`src/rtl/adder_settle_ctrl.sv`:
```
// adder_settle_ctrl: clocked wrapper around a 16-bit combinational adder.
// Launches an operand pair onto registered adder inputs, waits a programmable
// number of cycles for the ripple to settle, then registers sum, carry-out and
// signed overflow and offers them over a valid/ready handshake.
module adder_settle_ctrl #(
  parameter int WIDTH         = 16,
  parameter int SETTLE_CYCLES = 4
) (
  input  logic             clk,
  input  logic             rst,
  // upstream operand handshake
  input  logic             in_valid,
  output logic             in_ready,
  input  logic [WIDTH-1:0] in_a,
  input  logic [WIDTH-1:0] in_b,
  input  logic             in_ci,
  // attached combinational adder
  output logic [WIDTH-1:0] add_a,
  output logic [WIDTH-1:0] add_b,
  output logic             add_ci,
  input  logic [WIDTH-1:0] add_s,
  input  logic             add_co,
  // downstream result handshake
  output logic             out_valid,
  input  logic             out_ready,
  output logic [WIDTH-1:0] out_s,
  output logic             out_co,
  output logic             out_ovf
);

  typedef enum logic [1:0] {
    IDLE   = 2'd0,
    SETTLE = 2'd1,
    HOLD   = 2'd2
  } state_t;

  // Counter starts at SETTLE_CYCLES-1 so capture lands SETTLE_CYCLES edges
  // after the accept edge (capture happens on the edge that sees cnt==0).
  localparam logic [7:0] CNT_LOAD = 8'(SETTLE_CYCLES - 1);

  state_t           state_q, state_d;
  logic [7:0]       cnt_q, cnt_d;
  logic [WIDTH-1:0] add_a_q, add_a_d;
  logic [WIDTH-1:0] add_b_q, add_b_d;
  logic             add_ci_q, add_ci_d;
  logic [WIDTH-1:0] out_s_q, out_s_d;
  logic             out_co_q, out_co_d;
  logic             out_ovf_q, out_ovf_d;
  logic             ovf_now;

  // Ready only while idle and not being reset, so nothing slips in during reset.
  assign in_ready = (state_q == IDLE) && !rst;

  // Signed overflow: operands share a sign that the sum does not.
  assign ovf_now = (add_a_q[WIDTH-1] == add_b_q[WIDTH-1]) &&
                   (add_s[WIDTH-1]   != add_a_q[WIDTH-1]);

  // Next-state and datapath load decisions; every register holds by default.
  always_comb begin
    state_d   = state_q;
    cnt_d     = cnt_q;
    add_a_d   = add_a_q;
    add_b_d   = add_b_q;
    add_ci_d  = add_ci_q;
    out_s_d   = out_s_q;
    out_co_d  = out_co_q;
    out_ovf_d = out_ovf_q;
    case (state_q)
      IDLE: begin
        if (in_valid) begin
          add_a_d  = in_a;
          add_b_d  = in_b;
          add_ci_d = in_ci;
          cnt_d    = CNT_LOAD;
          state_d  = SETTLE;
        end
      end
      SETTLE: begin
        if (cnt_q != 8'd0) begin
          cnt_d = cnt_q - 8'd1;
        end else begin
          out_s_d   = add_s;
          out_co_d  = add_co;
          out_ovf_d = ovf_now;
          state_d   = HOLD;
        end
      end
      HOLD: begin
        if (out_ready) begin
          state_d = IDLE;
        end
      end
      default: begin
        state_d = IDLE;
      end
    endcase
  end

  // State and datapath registers; reset discards any operation in flight.
  always_ff @(posedge clk) begin
    if (rst) begin
      state_q   <= IDLE;
      cnt_q     <= 8'd0;
      add_a_q   <= '0;
      add_b_q   <= '0;
      add_ci_q  <= 1'b0;
      out_s_q   <= '0;
      out_co_q  <= 1'b0;
      out_ovf_q <= 1'b0;
    end else begin
      state_q   <= state_d;
      cnt_q     <= cnt_d;
      add_a_q   <= add_a_d;
      add_b_q   <= add_b_d;
      add_ci_q  <= add_ci_d;
      out_s_q   <= out_s_d;
      out_co_q  <= out_co_d;
      out_ovf_q <= out_ovf_d;
    end
  end

  assign add_a     = add_a_q;
  assign add_b     = add_b_q;
  assign add_ci    = add_ci_q;
  assign out_valid = (state_q == HOLD);
  assign out_s     = out_s_q;
  assign out_co    = out_co_q;
  assign out_ovf   = out_ovf_q;

endmodule

```
`config.mk`:
```
export PLATFORM = ihp-sg13g2
export DESIGN_NAME = adder_settle_ctrl
export DESIGN_NICKNAME = d
export VERILOG_FILES = /design/src/rtl/adder_settle_ctrl.sv
export SDC_FILE = /design/constraint.sdc
export NUM_CORES = 1
export LEC_CHECK = 0
export BUFFER_PORTS_ARGS = -buffer_cell sg13g2_buf_2
export CAP_MARGIN = 15
export CORE_MARGIN = 20
export CORE_UTILIZATION = 40
export CTS_CLUSTER_DIAMETER = 30
export CTS_CLUSTER_SIZE = 5
export DETAILED_ROUTE_END_ITERATION = 10
export GPL_TIMING_DRIVEN = 0
export HOLD_SLACK_MARGIN = 0.02
export PLACE_DENSITY_LB_ADDON = 0.05
export RECOVER_POWER = 100
export SYNTH_ARGS = -nofsm -noshare
export SYNTH_HDL_FRONTEND = slang
export SYNTH_SLANG_ARGS = --single-unit
export TNS_END_PERCENT = 5
```
`constraint.sdc`:
```
create_clock -name clk -period 2 [get_ports clk]
set_clock_uncertainty 0.2 [all_clocks]
set_input_delay 0.1 -clock clk [delete_from_list [all_inputs] [get_ports clk]]
set_output_delay 0.1 -clock clk [all_outputs]
set_load 0.01 [all_outputs]
```
==> flow_summary.json, run 1 <==
{
  "crit_arrival_ns": 1.92,
  "grt_max_degree": 17,
  "p_per_area_nw_per_um2": 396,
  "io_pins": 107,
  "cts_tree": "done",
  "io_buffers": 105,
  "holdCritStartpoint": "add_b[1]$_SDFFE_PP0P_",
  "ys_seq_area_share_pct": 58.7,
  "ant_nets": 0,
  "finalWirelength_um": 12400,
  "die_x_um": 153,
  "wl_per_cell_um": 22.5,
  "endpoint_kind": "flip-flop",
  "rsz0062_at_grt": "no",
  "worstMarginPinSlew_ns": 0.230,
  "maxCapViolCount": 0,
  "antenna_found_initial": 0,
  "slowest_delay_ns": 0.39,
  "synth-seq-cells": 61,
  "required_ns": 2.01,
  "place_congestion": 0.554,
  "drtIter0Drc": 83,
  "slew_violations": 0,
  "rows": 29,
  "yosysWarnings": 1,
  "regArea_um2": 2990,
  "fillers": 668,
  "hold_slack_ns": 0.0926,
  "layout_min_cycle_time_ns": 1.91,
  "path_max_fanout": 8,
  "drt-pass1-iter-count": 4,
  "worstReg2RegStart": "state_q[0]$_SDFFE_PP0P_",
  "peakVddDrop_uv": 6320,
  "setup_viol": 0,
  "cts_root_buf": "buf_4",
  "initial_core_util_pct": 41.3,
  "startpoint": "state_q[0]$_SDFFE_PP0P_",
  "tns_ns": 0,
  "clkLatencyLatePin_ns": 0.33,
  "taps": 0,
  "timing.slew.headroom_pct": 90.8,
  "cp_common_cell": "buf_1",
  "cts_buffers": 17,
  "synth_cells": 289,
  "drv_fanout": 1,
  "fmax_mhz": 524,
  "synth_cell_types": 30,
  "drive_gt1_share_pct": 17.3,
  "gr-total-overflow": 0,
  "die_h_um": 153,
  "area_delta_synth_final_pct": 54.1,
  "die_area_um2": 23300,
  "worst_setup_path_start_kind": "flip-flop",
  "fin_crit_sh_pct": 95.5,
  "p_leak_nw": 328,
  "grt_use_total_pct": 7.47,
  "postCtsSetupRepairBufs": 0,
  "clock_path_buffers": 2,
  "grt_pass1_wl_um": 19400,
  "htree_num_levels": 4,
  "diodes": 0,
  "clock-sinks": 61,
  "synth.avg_cell_area_um2": 17.6,
  "hpwl_um": 8910,
  "cpMaxStageDelayCell": "dlygate4sd3_1",
  "path_clk_slew_ns": 0.03,
  "multiInputGateArea_um2": 1800,
  "hold_viol": 0,
  "failed_checks": "max-fanout violations",
  "run_status": "complete, but fails checks",
  "drc_errors": 0,
  "num_vias": 2751,
  "hp-class": "reg2reg",
  "grt_pass1_vias": 2894,
  "core_um2": 12300,
  "crit_chain": "buf_8 > buf_1 > nor2b_2 > nand4_1 > buf_4 > buf_1 > nand2_1 > a21oi_1 > dlygate4sd3_1",
  "layout.nets": 607,
  "syn-cell-area_um2": 5090,
  "crit_type": "reg2reg",
  "avgViaCountPerCell": 4.97
}
-- what timing repair did --
item,CTS,global route
hold buffers,61,0
endpoints found under the setup margin,0,10
resized for setup,0,2
hold endpoints to repair,59,0
-- area by class of cell --
class / instances / share of cell area [%]
tie: 61 / 5.65
multi-input combinational: 204 / 23.0
timing repair buffer: 185 / 25.4
clock buffer: 17 / 5.00
inverter: 2 / 0.139
buffer: 21 / 2.52
sequential: 61 / 38.1
clock inverter: 3 / 0.208
-- synthesized netlist by cell type --
cell type  count  area share [%]
nor2_1         6            0.86
nor3_1         3            0.53
buf_16         1            0.89
nor2b_2        1            0.25
nand4_1        1            0.21
buf_2          5            0.89
nand2_1       94              13
nand3b_1       1            0.25
nand2_2       10             2.1
and4_1         1            0.29
nand2b_1       2            0.36
buf_4          2            0.57
nor3_2         1            0.32
dfrbpq_1      61              59
a21oi_1       47             8.4
or3_1          1            0.25
nor2b_1        4            0.71
o21ai_1        6             1.1
a21oi_2       10             2.9
nand3_1        4            0.71
or4_1          2            0.57
a21o_1         1            0.25
inv_1          2            0.21
and2_1         2            0.36
a221oi_1       4             1.1
tiehi          1            0.14
nor4_2         1            0.43
nor4_1         2            0.43
buf_8          3             1.4
buf_1         10             1.4
-- worst max-delay path, delay by kind of cell, from the launching register on --
kind                   cells  cell delay, ns
buffers and inverters      5            0.87
AOI/OAI and AO/OA          1            0.07
and+or+nand+nor            3            0.47
DFF                        1            0.19
-- power breakdown --
part / switching (mW) / total [mW] / internal [mW]
logic: 0.189 / 0.376 / 0.187
clock network: 0.348 / 0.954 / 0.605
registers: 0.0258 / 1.78 / 1.75
-- metrics by stage --
step           instances  utilization [%]  area, um^2  setup WS [ns]  total power [mW]
2_1_floorplan        349                -        5520          0.819              1.97
3_3_place_gp         454             52.6        6480          0.723              2.10
3_5_place_dp         473             53.7        6620         0.0231              2.12
4_1_cts              554             65.1        8020         0.0118              3.15
5_1_grt              554             63.7        7840         0.0128              3.22
6_report             554             63.7        7840         0.0902              3.11
-- cell families after synthesis --
group	count (synthesis)	synth area share, %
buf+inv	23	5.38
simple gates	136	22.1
other cells	1	0.143
compound gates	68	13.7
flops	61	58.7
-- layout by cell type, fill, tap and decap left out, drive strengths merged --
cell type,netlist,layout
nor2,6,6
a21o,1,1
o21ai,6,6
nand2,104,104
a21oi,57,57
or4,2,2
tiehi,1,61
nand2b,2,2
or3,1,1
dlygate4sd3,0,61
nand3,4,4
nor4,3,3
and2,2,2
nor2b,5,5
dfrbpq,61,61
inv,2,5
and4,1,1
buf,21,162
nand4,1,1
a221oi,4,4
nand3b,1,1
nor3,4,4
-- sequential cells by signal (all words and copies together) (netlist names) --
signal	flops
add_a	16
add_b	16
out_s	16
cnt_q	8
state_q	2
add_ci	1
out_co	1
out_ovf	1
-- metal layers --
layer	routed length (um)	track usage, %	vias to the layer above
Metal5	0	0	-
Metal4	120	0	0
Metal3	4670	9.99	35
Metal2	7640	21.3	1232
Metal1	-	-	1484
-- final timing paths --
path	to	slack [ns]	cells past startpoint
worst max-delay path	out_co$_SDFFE_PP0P_	0.09	9
worst min-delay path	add_b[1]$_SDFFE_PP0P_	0.09	2
worst max register to register	out_co$_SDFFE_PP0P_	0.09	9
worst min register to register	add_b[1]$_SDFFE_PP0P_	0.09	2
No activity file was read; power rests on OpenSTA's default activity.
==> run 2, diff against run 1 <==
--- a/config.mk
+++ b/config.mk
@@ -5,10 +5,10 @@
 export SDC_FILE = /design/constraint.sdc
 export NUM_CORES = 1
 export LEC_CHECK = 0
-export BUFFER_PORTS_ARGS = -buffer_cell sg13g2_buf_2
+export BUFFER_PORTS_ARGS = -buffer_cell sg13g2_buf_4
 export CAP_MARGIN = 15
 export CORE_MARGIN = 20
-export CORE_UTILIZATION = 40
+export CORE_UTILIZATION = 52
 export CTS_CLUSTER_DIAMETER = 30
 export CTS_CLUSTER_SIZE = 5
 export DETAILED_ROUTE_END_ITERATION = 10
@@ -16,6 +16,7 @@
 export HOLD_SLACK_MARGIN = 0.02
 export PLACE_DENSITY_LB_ADDON = 0.05
 export RECOVER_POWER = 100
+export SLEW_MARGIN = 20
 export SYNTH_ARGS = -nofsm -noshare
 export SYNTH_HDL_FRONTEND = slang
 export SYNTH_SLANG_ARGS = --single-unit
==> flow_summary.json, run 2 (synthesis gave the netlist of run 1 again) <==
{
  "num_vias": 3393,
  "grt_pass1_vias": 3293,
  "drive_gt1_share_pct": 19.6,
  "regArea_um2": 2990,
  "die_x_um": 139,
  "io_buffers": 105,
  "die_h_um": 139,
  "total_power_mw": 3.25,
  "timing.slew.headroom_pct": 88.8,
  "hpwl_um": 9560,
  "clock_path_buffers": 2,
  "grt_use_total_pct": 12.3,
  "r2r_cells": 9,
  "drt-pass1-iter-count": 4,
  "taps": 0,
  "multiInputGateArea_um2": 1820,
  "rsz0062_at_grt": "yes",
  "grt_max_degree": 17,
  "rows": 25,
  "crit_type": "reg2reg",
  "p_leak_nw": 145,
  "wl_per_cell_um": 31.4,
  "hold_viol": 0,
  "peakVddDrop_uv": 8300,
  "endpoint_kind": "flip-flop",
  "required_ns": 2.01,
  "die_area_um2": 19300,
  "path_max_fanout": 8,
  "setup_viol": 0,
  "place_congestion": 0.546,
  "layout_commonest_cell": "nand2_1",
  "gr-total-overflow": 0,
  "cts_root_buf": "buf_4",
  "setup_ws_ns": 0.0219,
  "place_area_um2": 7190,
  "finalWirelength_um": 17600,
  "drv_fanout": 1,
  "layout.nets": 615,
  "slew_violations": 0,
  "run_status": "complete, but fails checks",
  "worstMarginPinSlew_ns": 0.280,
  "clkLatencyLatePin_ns": 0.33,
  "p_per_area_nw_per_um2": 383,
  "routed-wl-metal4_um": 2070,
  "maxCapViolCount": 0,
  "drtIter0Drc": 363,
  "final_cell_mix": "nand2_1 (94), dlygate4sd3_1 (66), dfrbpq_1 (61), tiehi (61)",
  "avgViaCountPerCell": 6.04,
  "core_um2": 9300,
  "fmax_mhz": 506,
  "failed_checks": "max-fanout violations",
  "dp_slack_ns": 0.0284,
  "drc_errors": 0,
  "layout_min_cycle_time_ns": 1.98,
  "cts_tree": "done",
  "ant_nets": 0,
  "hold-path-cell-count": 2,
  "wl_metal3_um": 5920,
  "fin_area_um2": 8490,
  "path_clk_slew_ns": 0.03,
  "hp-class": "reg2reg",
  "area_delta_synth_final_pct": 66.9,
  "io_pins": 107,
  "drt-metal2-wl_um": 9650,
  "crit_arrival_ns": 1.99,
  "htree_num_levels": 4,
  "diodes": 0,
  "clock-sinks": 61,
  "fin_crit_sh_pct": 98.9,
  "fillers": 220,
  "antenna_found_initial": 0,
  "worst_setup_path_start_kind": "flip-flop",
  "cts_buffers": 17,
  "grt_pass1_wl_um": 25700,
  "initial_core_util_pct": 54.7
}
## run 2: layout make-up
type,count,share of cell area (%)
clock inverter,3,0.192
inverter,2,0.128
multi-input combinational,204,21.5
timing repair buffer,193,30.0
buffer,21,3.16
clock buffer,17,4.61
sequential,61,35.2
tie,61,5.21
## run 2: worst paths after layout
path	start	to	slack, ns
worst max-delay path	state_q[0]$_SDFFE_PP0P_	add_b[13]$_SDFFE_PP0P_	0.02
worst min-delay path	add_a[5]$_SDFFE_PP0P_	add_a[5]$_SDFFE_PP0P_	0.10
worst max register to register	state_q[0]$_SDFFE_PP0P_	add_b[13]$_SDFFE_PP0P_	0.02
worst min register to register	add_a[5]$_SDFFE_PP0P_	add_a[5]$_SDFFE_PP0P_	0.10
## run 2: where the power goes
part           total [mW]  internal (mW)  switching (mW)
combinational       0.485          0.247           0.238
clock               0.985          0.606           0.379
sequential           1.78           1.75          0.0325
total                3.25           2.60           0.650
## run 2: worst max-delay path, stage by stage (launching register included)
cell and delay (ns):
dfrbpq_1 0.18, buf_8 0.08, buf_2 0.12, nor2_2 0.11, and2_1 0.12, buf_4 0.12, nand2_1 0.08, dlygate4sd3_1 0.39
a21oi_1 0.08, dlygate4sd3_1 0.39
## run 2: repair_timing
item / CTS / global route
hold endpoints to repair: 58 / 0
setup endpoints to repair: 0 / 15
hold buffers: 66 / 0
setup buffers: 0 / 3
gates resized for setup: 0 / 9
## run 2: through the flow
step	hold slack [ns]	utilization [%]	TNS, ns	std cells
floorplan	-0.0136	-	0	349
global placement	0.0639	75.8	0	454
detailed placement	0.0667	77.3	0	473
CTS	0.103	93.3	0	559
global route	0.108	91.3	-0.0570	562
finish	0.105	91.3	0	562
## run 2: routing by layer
metal | global-route usage (%) | up-vias | part of all wire [%]
Metal5 | 0 | - | 0.11
Metal3 | 14.0 | 269 | 34
Metal1 | - | 1500 | -
Metal2 | 36.1 | 1617 | 55
Metal4 | 2.33 | 7 | 12
==> run 3, diff against run 2 <==
--- a/config.mk
+++ b/config.mk
@@ -8,7 +8,7 @@
 export BUFFER_PORTS_ARGS = -buffer_cell sg13g2_buf_4
 export CAP_MARGIN = 15
 export CORE_MARGIN = 20
-export CORE_UTILIZATION = 52
+export CORE_UTILIZATION = 55
 export CTS_CLUSTER_DIAMETER = 30
 export CTS_CLUSTER_SIZE = 5
 export DETAILED_ROUTE_END_ITERATION = 10
==> flow_summary.json, run 3 <==
{
  "yosys.area.top_type_share_pct": 58.7,
  "htree_num_levels": 4,
  "die_x_um": 136,
  "cts_hold_buffers": 64,
  "hpwl_um": 9650,
  "synth_cell_types": 30,
  "io_buffers": 105,
  "place_congestion": 0.539,
  "cts_buffers": 17,
  "run_status": "stopped before the end",
  "ys_seq_area_share_pct": 58.7,
  "dp_slack_ns": 0.00750,
  "die_h_um": 136,
  "synthFlopType": "dfrbpq_1",
  "rows": 24,
  "firstError": "[ERROR DPL-0033] detailed placement checks failed during check placement.",
  "clock_path_buffers": 2,
  "synthTopCellsByArea": "dfrbpq_1 (59%), nand2_1 (13%), a21oi_1 (8.4%), a21oi_2 (2.9%), nand2_2 (2.1%)",
  "synth_cells": 289,
  "io_pins": 107,
  "initial_core_util_pct": 58.4,
  "cts_resized": 1,
  "synth_common_cells": "nand2_1 (94), dfrbpq_1 (61), a21oi_1 (47)",
  "clock-sinks": 61,
  "syn-cell-area_um2": 5090,
  "yosysMostFrequentCell": "nand2_1",
  "synth-seq-cells": 61,
  "lastStage": "clock tree synthesis",
  "postCtsSetupRepairBufs": 0,
  "synth.avg_cell_area_um2": 17.6,
  "cts_root_buf": "buf_4",
  "yosysWarnings": 1,
  "synth_top_area_cell": "dfrbpq_1"
}
-- run 3: cell counts after synthesis --
No cell type changed its count.
-- run 3: through the flow --
stage               cell area [um^2]  instances
detailed placement              7190        473
global placement                7050        454
floorplan                       5520        349
-- run 3: cells by family after synthesis --
logic type      share of synthesized area [%]
other cells                             0.143
simple gates                             22.1
buf+inv                                  5.38
compound gates                           13.7
flops                                    58.7
==> run 4, diff against run 3 <==
--- a/config.mk
+++ b/config.mk
@@ -8,13 +8,10 @@
 export BUFFER_PORTS_ARGS = -buffer_cell sg13g2_buf_4
 export CAP_MARGIN = 15
 export CORE_MARGIN = 20
-export CORE_UTILIZATION = 55
-export CTS_CLUSTER_DIAMETER = 30
-export CTS_CLUSTER_SIZE = 5
+export CORE_UTILIZATION = 40
 export DETAILED_ROUTE_END_ITERATION = 10
 export GPL_TIMING_DRIVEN = 0
-export HOLD_SLACK_MARGIN = 0.02
-export PLACE_DENSITY_LB_ADDON = 0.05
+export PLACE_DENSITY_LB_ADDON = 0.15
 export RECOVER_POWER = 100
 export SLEW_MARGIN = 20
 export SYNTH_ARGS = -nofsm -noshare
==> flow_summary.json, run 4 (synthesis gave the netlist of run 1 again) <==
{
  "run_status": "complete, but fails checks",
  "failed_checks": "max-fanout violations",
  "grt_pass1_wl_um": 19700,
  "crit_type": "reg2reg",
  "cpMaxStageDelayCell": "dlygate4sd3_1",
  "cts_buffers": 17,
  "layout.nets": 613,
  "hold_slack_ns": 0.0901,
  "final_cell_mix": "nand2_1 (99), dlygate4sd3_1 (64), buf_1 (61), dfrbpq_1 (61), tiehi (61)",
  "tns_ns": 0,
  "final_util_pct": 68.1,
  "fmax_mhz": 531,
  "path_max_fanout": 8,
  "required_ns": 2.01,
  "place_area_um2": 7190,
  "slew_violations": 0,
  "wl_per_cell_um": 22.7,
  "io_pins": 107,
  "grt_pass1_vias": 2900,
  "cts_tree": "done",
  "drive_gt1_share_pct": 18.0,
  "crit_chain": "buf_8 > buf_1 > nor2_2 > and2_1 > buf_4 > nand2_1 > dlygate4sd3_1 > a21oi_1 > dlygate4sd3_1",
  "p_per_area_nw_per_um2": 376,
  "taps": 0,
  "fin_crit_sh_pct": 94.2,
  "diodes": 0,
  "fin_area_um2": 8380,
  "ant_nets": 0,
  "die_area_um2": 23300,
  "htree_num_levels": 4,
  "fillers": 606,
  "crit_arrival_ns": 1.90,
  "endpoint_kind": "flip-flop",
  "die_h_um": 153,
  "cts_root_buf": "buf_4",
  "dp.cells": 473,
  "hp-class": "reg2reg",
  "timing.slew.headroom_pct": 86.2,
  "drtIter0Drc": 134,
  "clock_path_buffers": 2,
  "p_leak_nw": 309,
  "clkLatencyLatePin_ns": 0.33,
  "antenna_found_initial": 0,
  "clock-sinks": 61,
  "die_x_um": 153,
  "rsz0062_at_grt": "no",
  "area_delta_synth_final_pct": 64.6,
  "hpwl_um": 9070,
  "grt_use_total_pct": 7.64,
  "grt_max_degree": 17,
  "instances_no_fill": 560,
  "io_buffers": 105,
  "cp_common_cell": "dlygate4sd3_1",
  "initial_core_util_pct": 41.3,
  "layout_min_cycle_time_ns": 1.88,
  "path_clk_slew_ns": 0.03,
  "worst_setup_path_start_kind": "flip-flop",
  "num_vias": 2762,
  "core_um2": 12300,
  "setup_viol": 0,
  "maxCapViolCount": 0,
  "total_power_mw": 3.15,
  "avgViaCountPerCell": 4.93,
  "worstMarginPinSlew_ns": 0.346,
  "slowest_delay_ns": 0.38,
  "finalWirelength_um": 12700,
  "drc_errors": 0,
  "drv_fanout": 1,
  "place_congestion": 0.538,
  "hold_viol": 0,
  "drt-pass1-iter-count": 4,
  "gr-total-overflow": 0,
  "peakVddDrop_uv": 8040,
  "layout_commonest_cell": "nand2_1",
  "rows": 29,
  "setup_ws_ns": 0.117,
  "dp_slack_ns": 0.0166
}
==> run 4: per-layer routing <==
metal	up-vias	track usage (%)	routed length, um
Metal1	1494	-	-
Metal2	1215	21.8	7670
Metal3	53	10.2	4820
Metal4	0	0.0390	224
Metal5	-	0	0
==> run 4: worst max-delay path: cells and delay by family (launching register included) <==
kind                   cells  cell delay, ns
AND/OR/NAND/NOR            3            0.25
buffers and inverters      5            1.07
AO/OA/AOI/OAI              1            0.06
flip-flops                 1            0.18
==> run 4: timing repair <==
| item | in CTS | in global routing |
|---|---|---|
| endpoints found under the setup margin | 1 | 6 |
| setup buffers | 0 | 3 |
| hold buffers | 64 | 0 |
| resized for setup | 1 | 6 |
| hold endpoints to repair | 57 | 0 |
==> run 4: report_power, final <==
part           switching, mW  total (mW)  internal, mW
registers             0.0250        1.77          1.75
logic                  0.195       0.430         0.235
clock network          0.337       0.943         0.606
total                  0.557        3.15          2.59
==> run 4: worst paths after layout <==
kind	from	end	slack, ns	cells past startpoint
worst max-delay path	state_q[0]$_SDFFE_PP0P_	add_b[11]$_SDFFE_PP0P_	0.12	9
worst min-delay path	out_s[3]$_SDFFE_PP0P_	out_s[3]$_SDFFE_PP0P_	0.09	2
worst max register to register	state_q[0]$_SDFFE_PP0P_	add_b[11]$_SDFFE_PP0P_	0.12	9
worst min register to register	out_s[3]$_SDFFE_PP0P_	out_s[3]$_SDFFE_PP0P_	0.09	2
==> run 4: layout make-up <==
class	instances	area [um^2]	area share, %
buffer	21	229	2.73
clock buffer	17	392	4.68
clock inverter	3	16.3	0.195
inverter	2	10.9	0.130
multi-input combinational	204	1790	21.4
sequential	61	2990	35.7
tie	61	443	5.28
timing repair buffer	191	2510	29.9
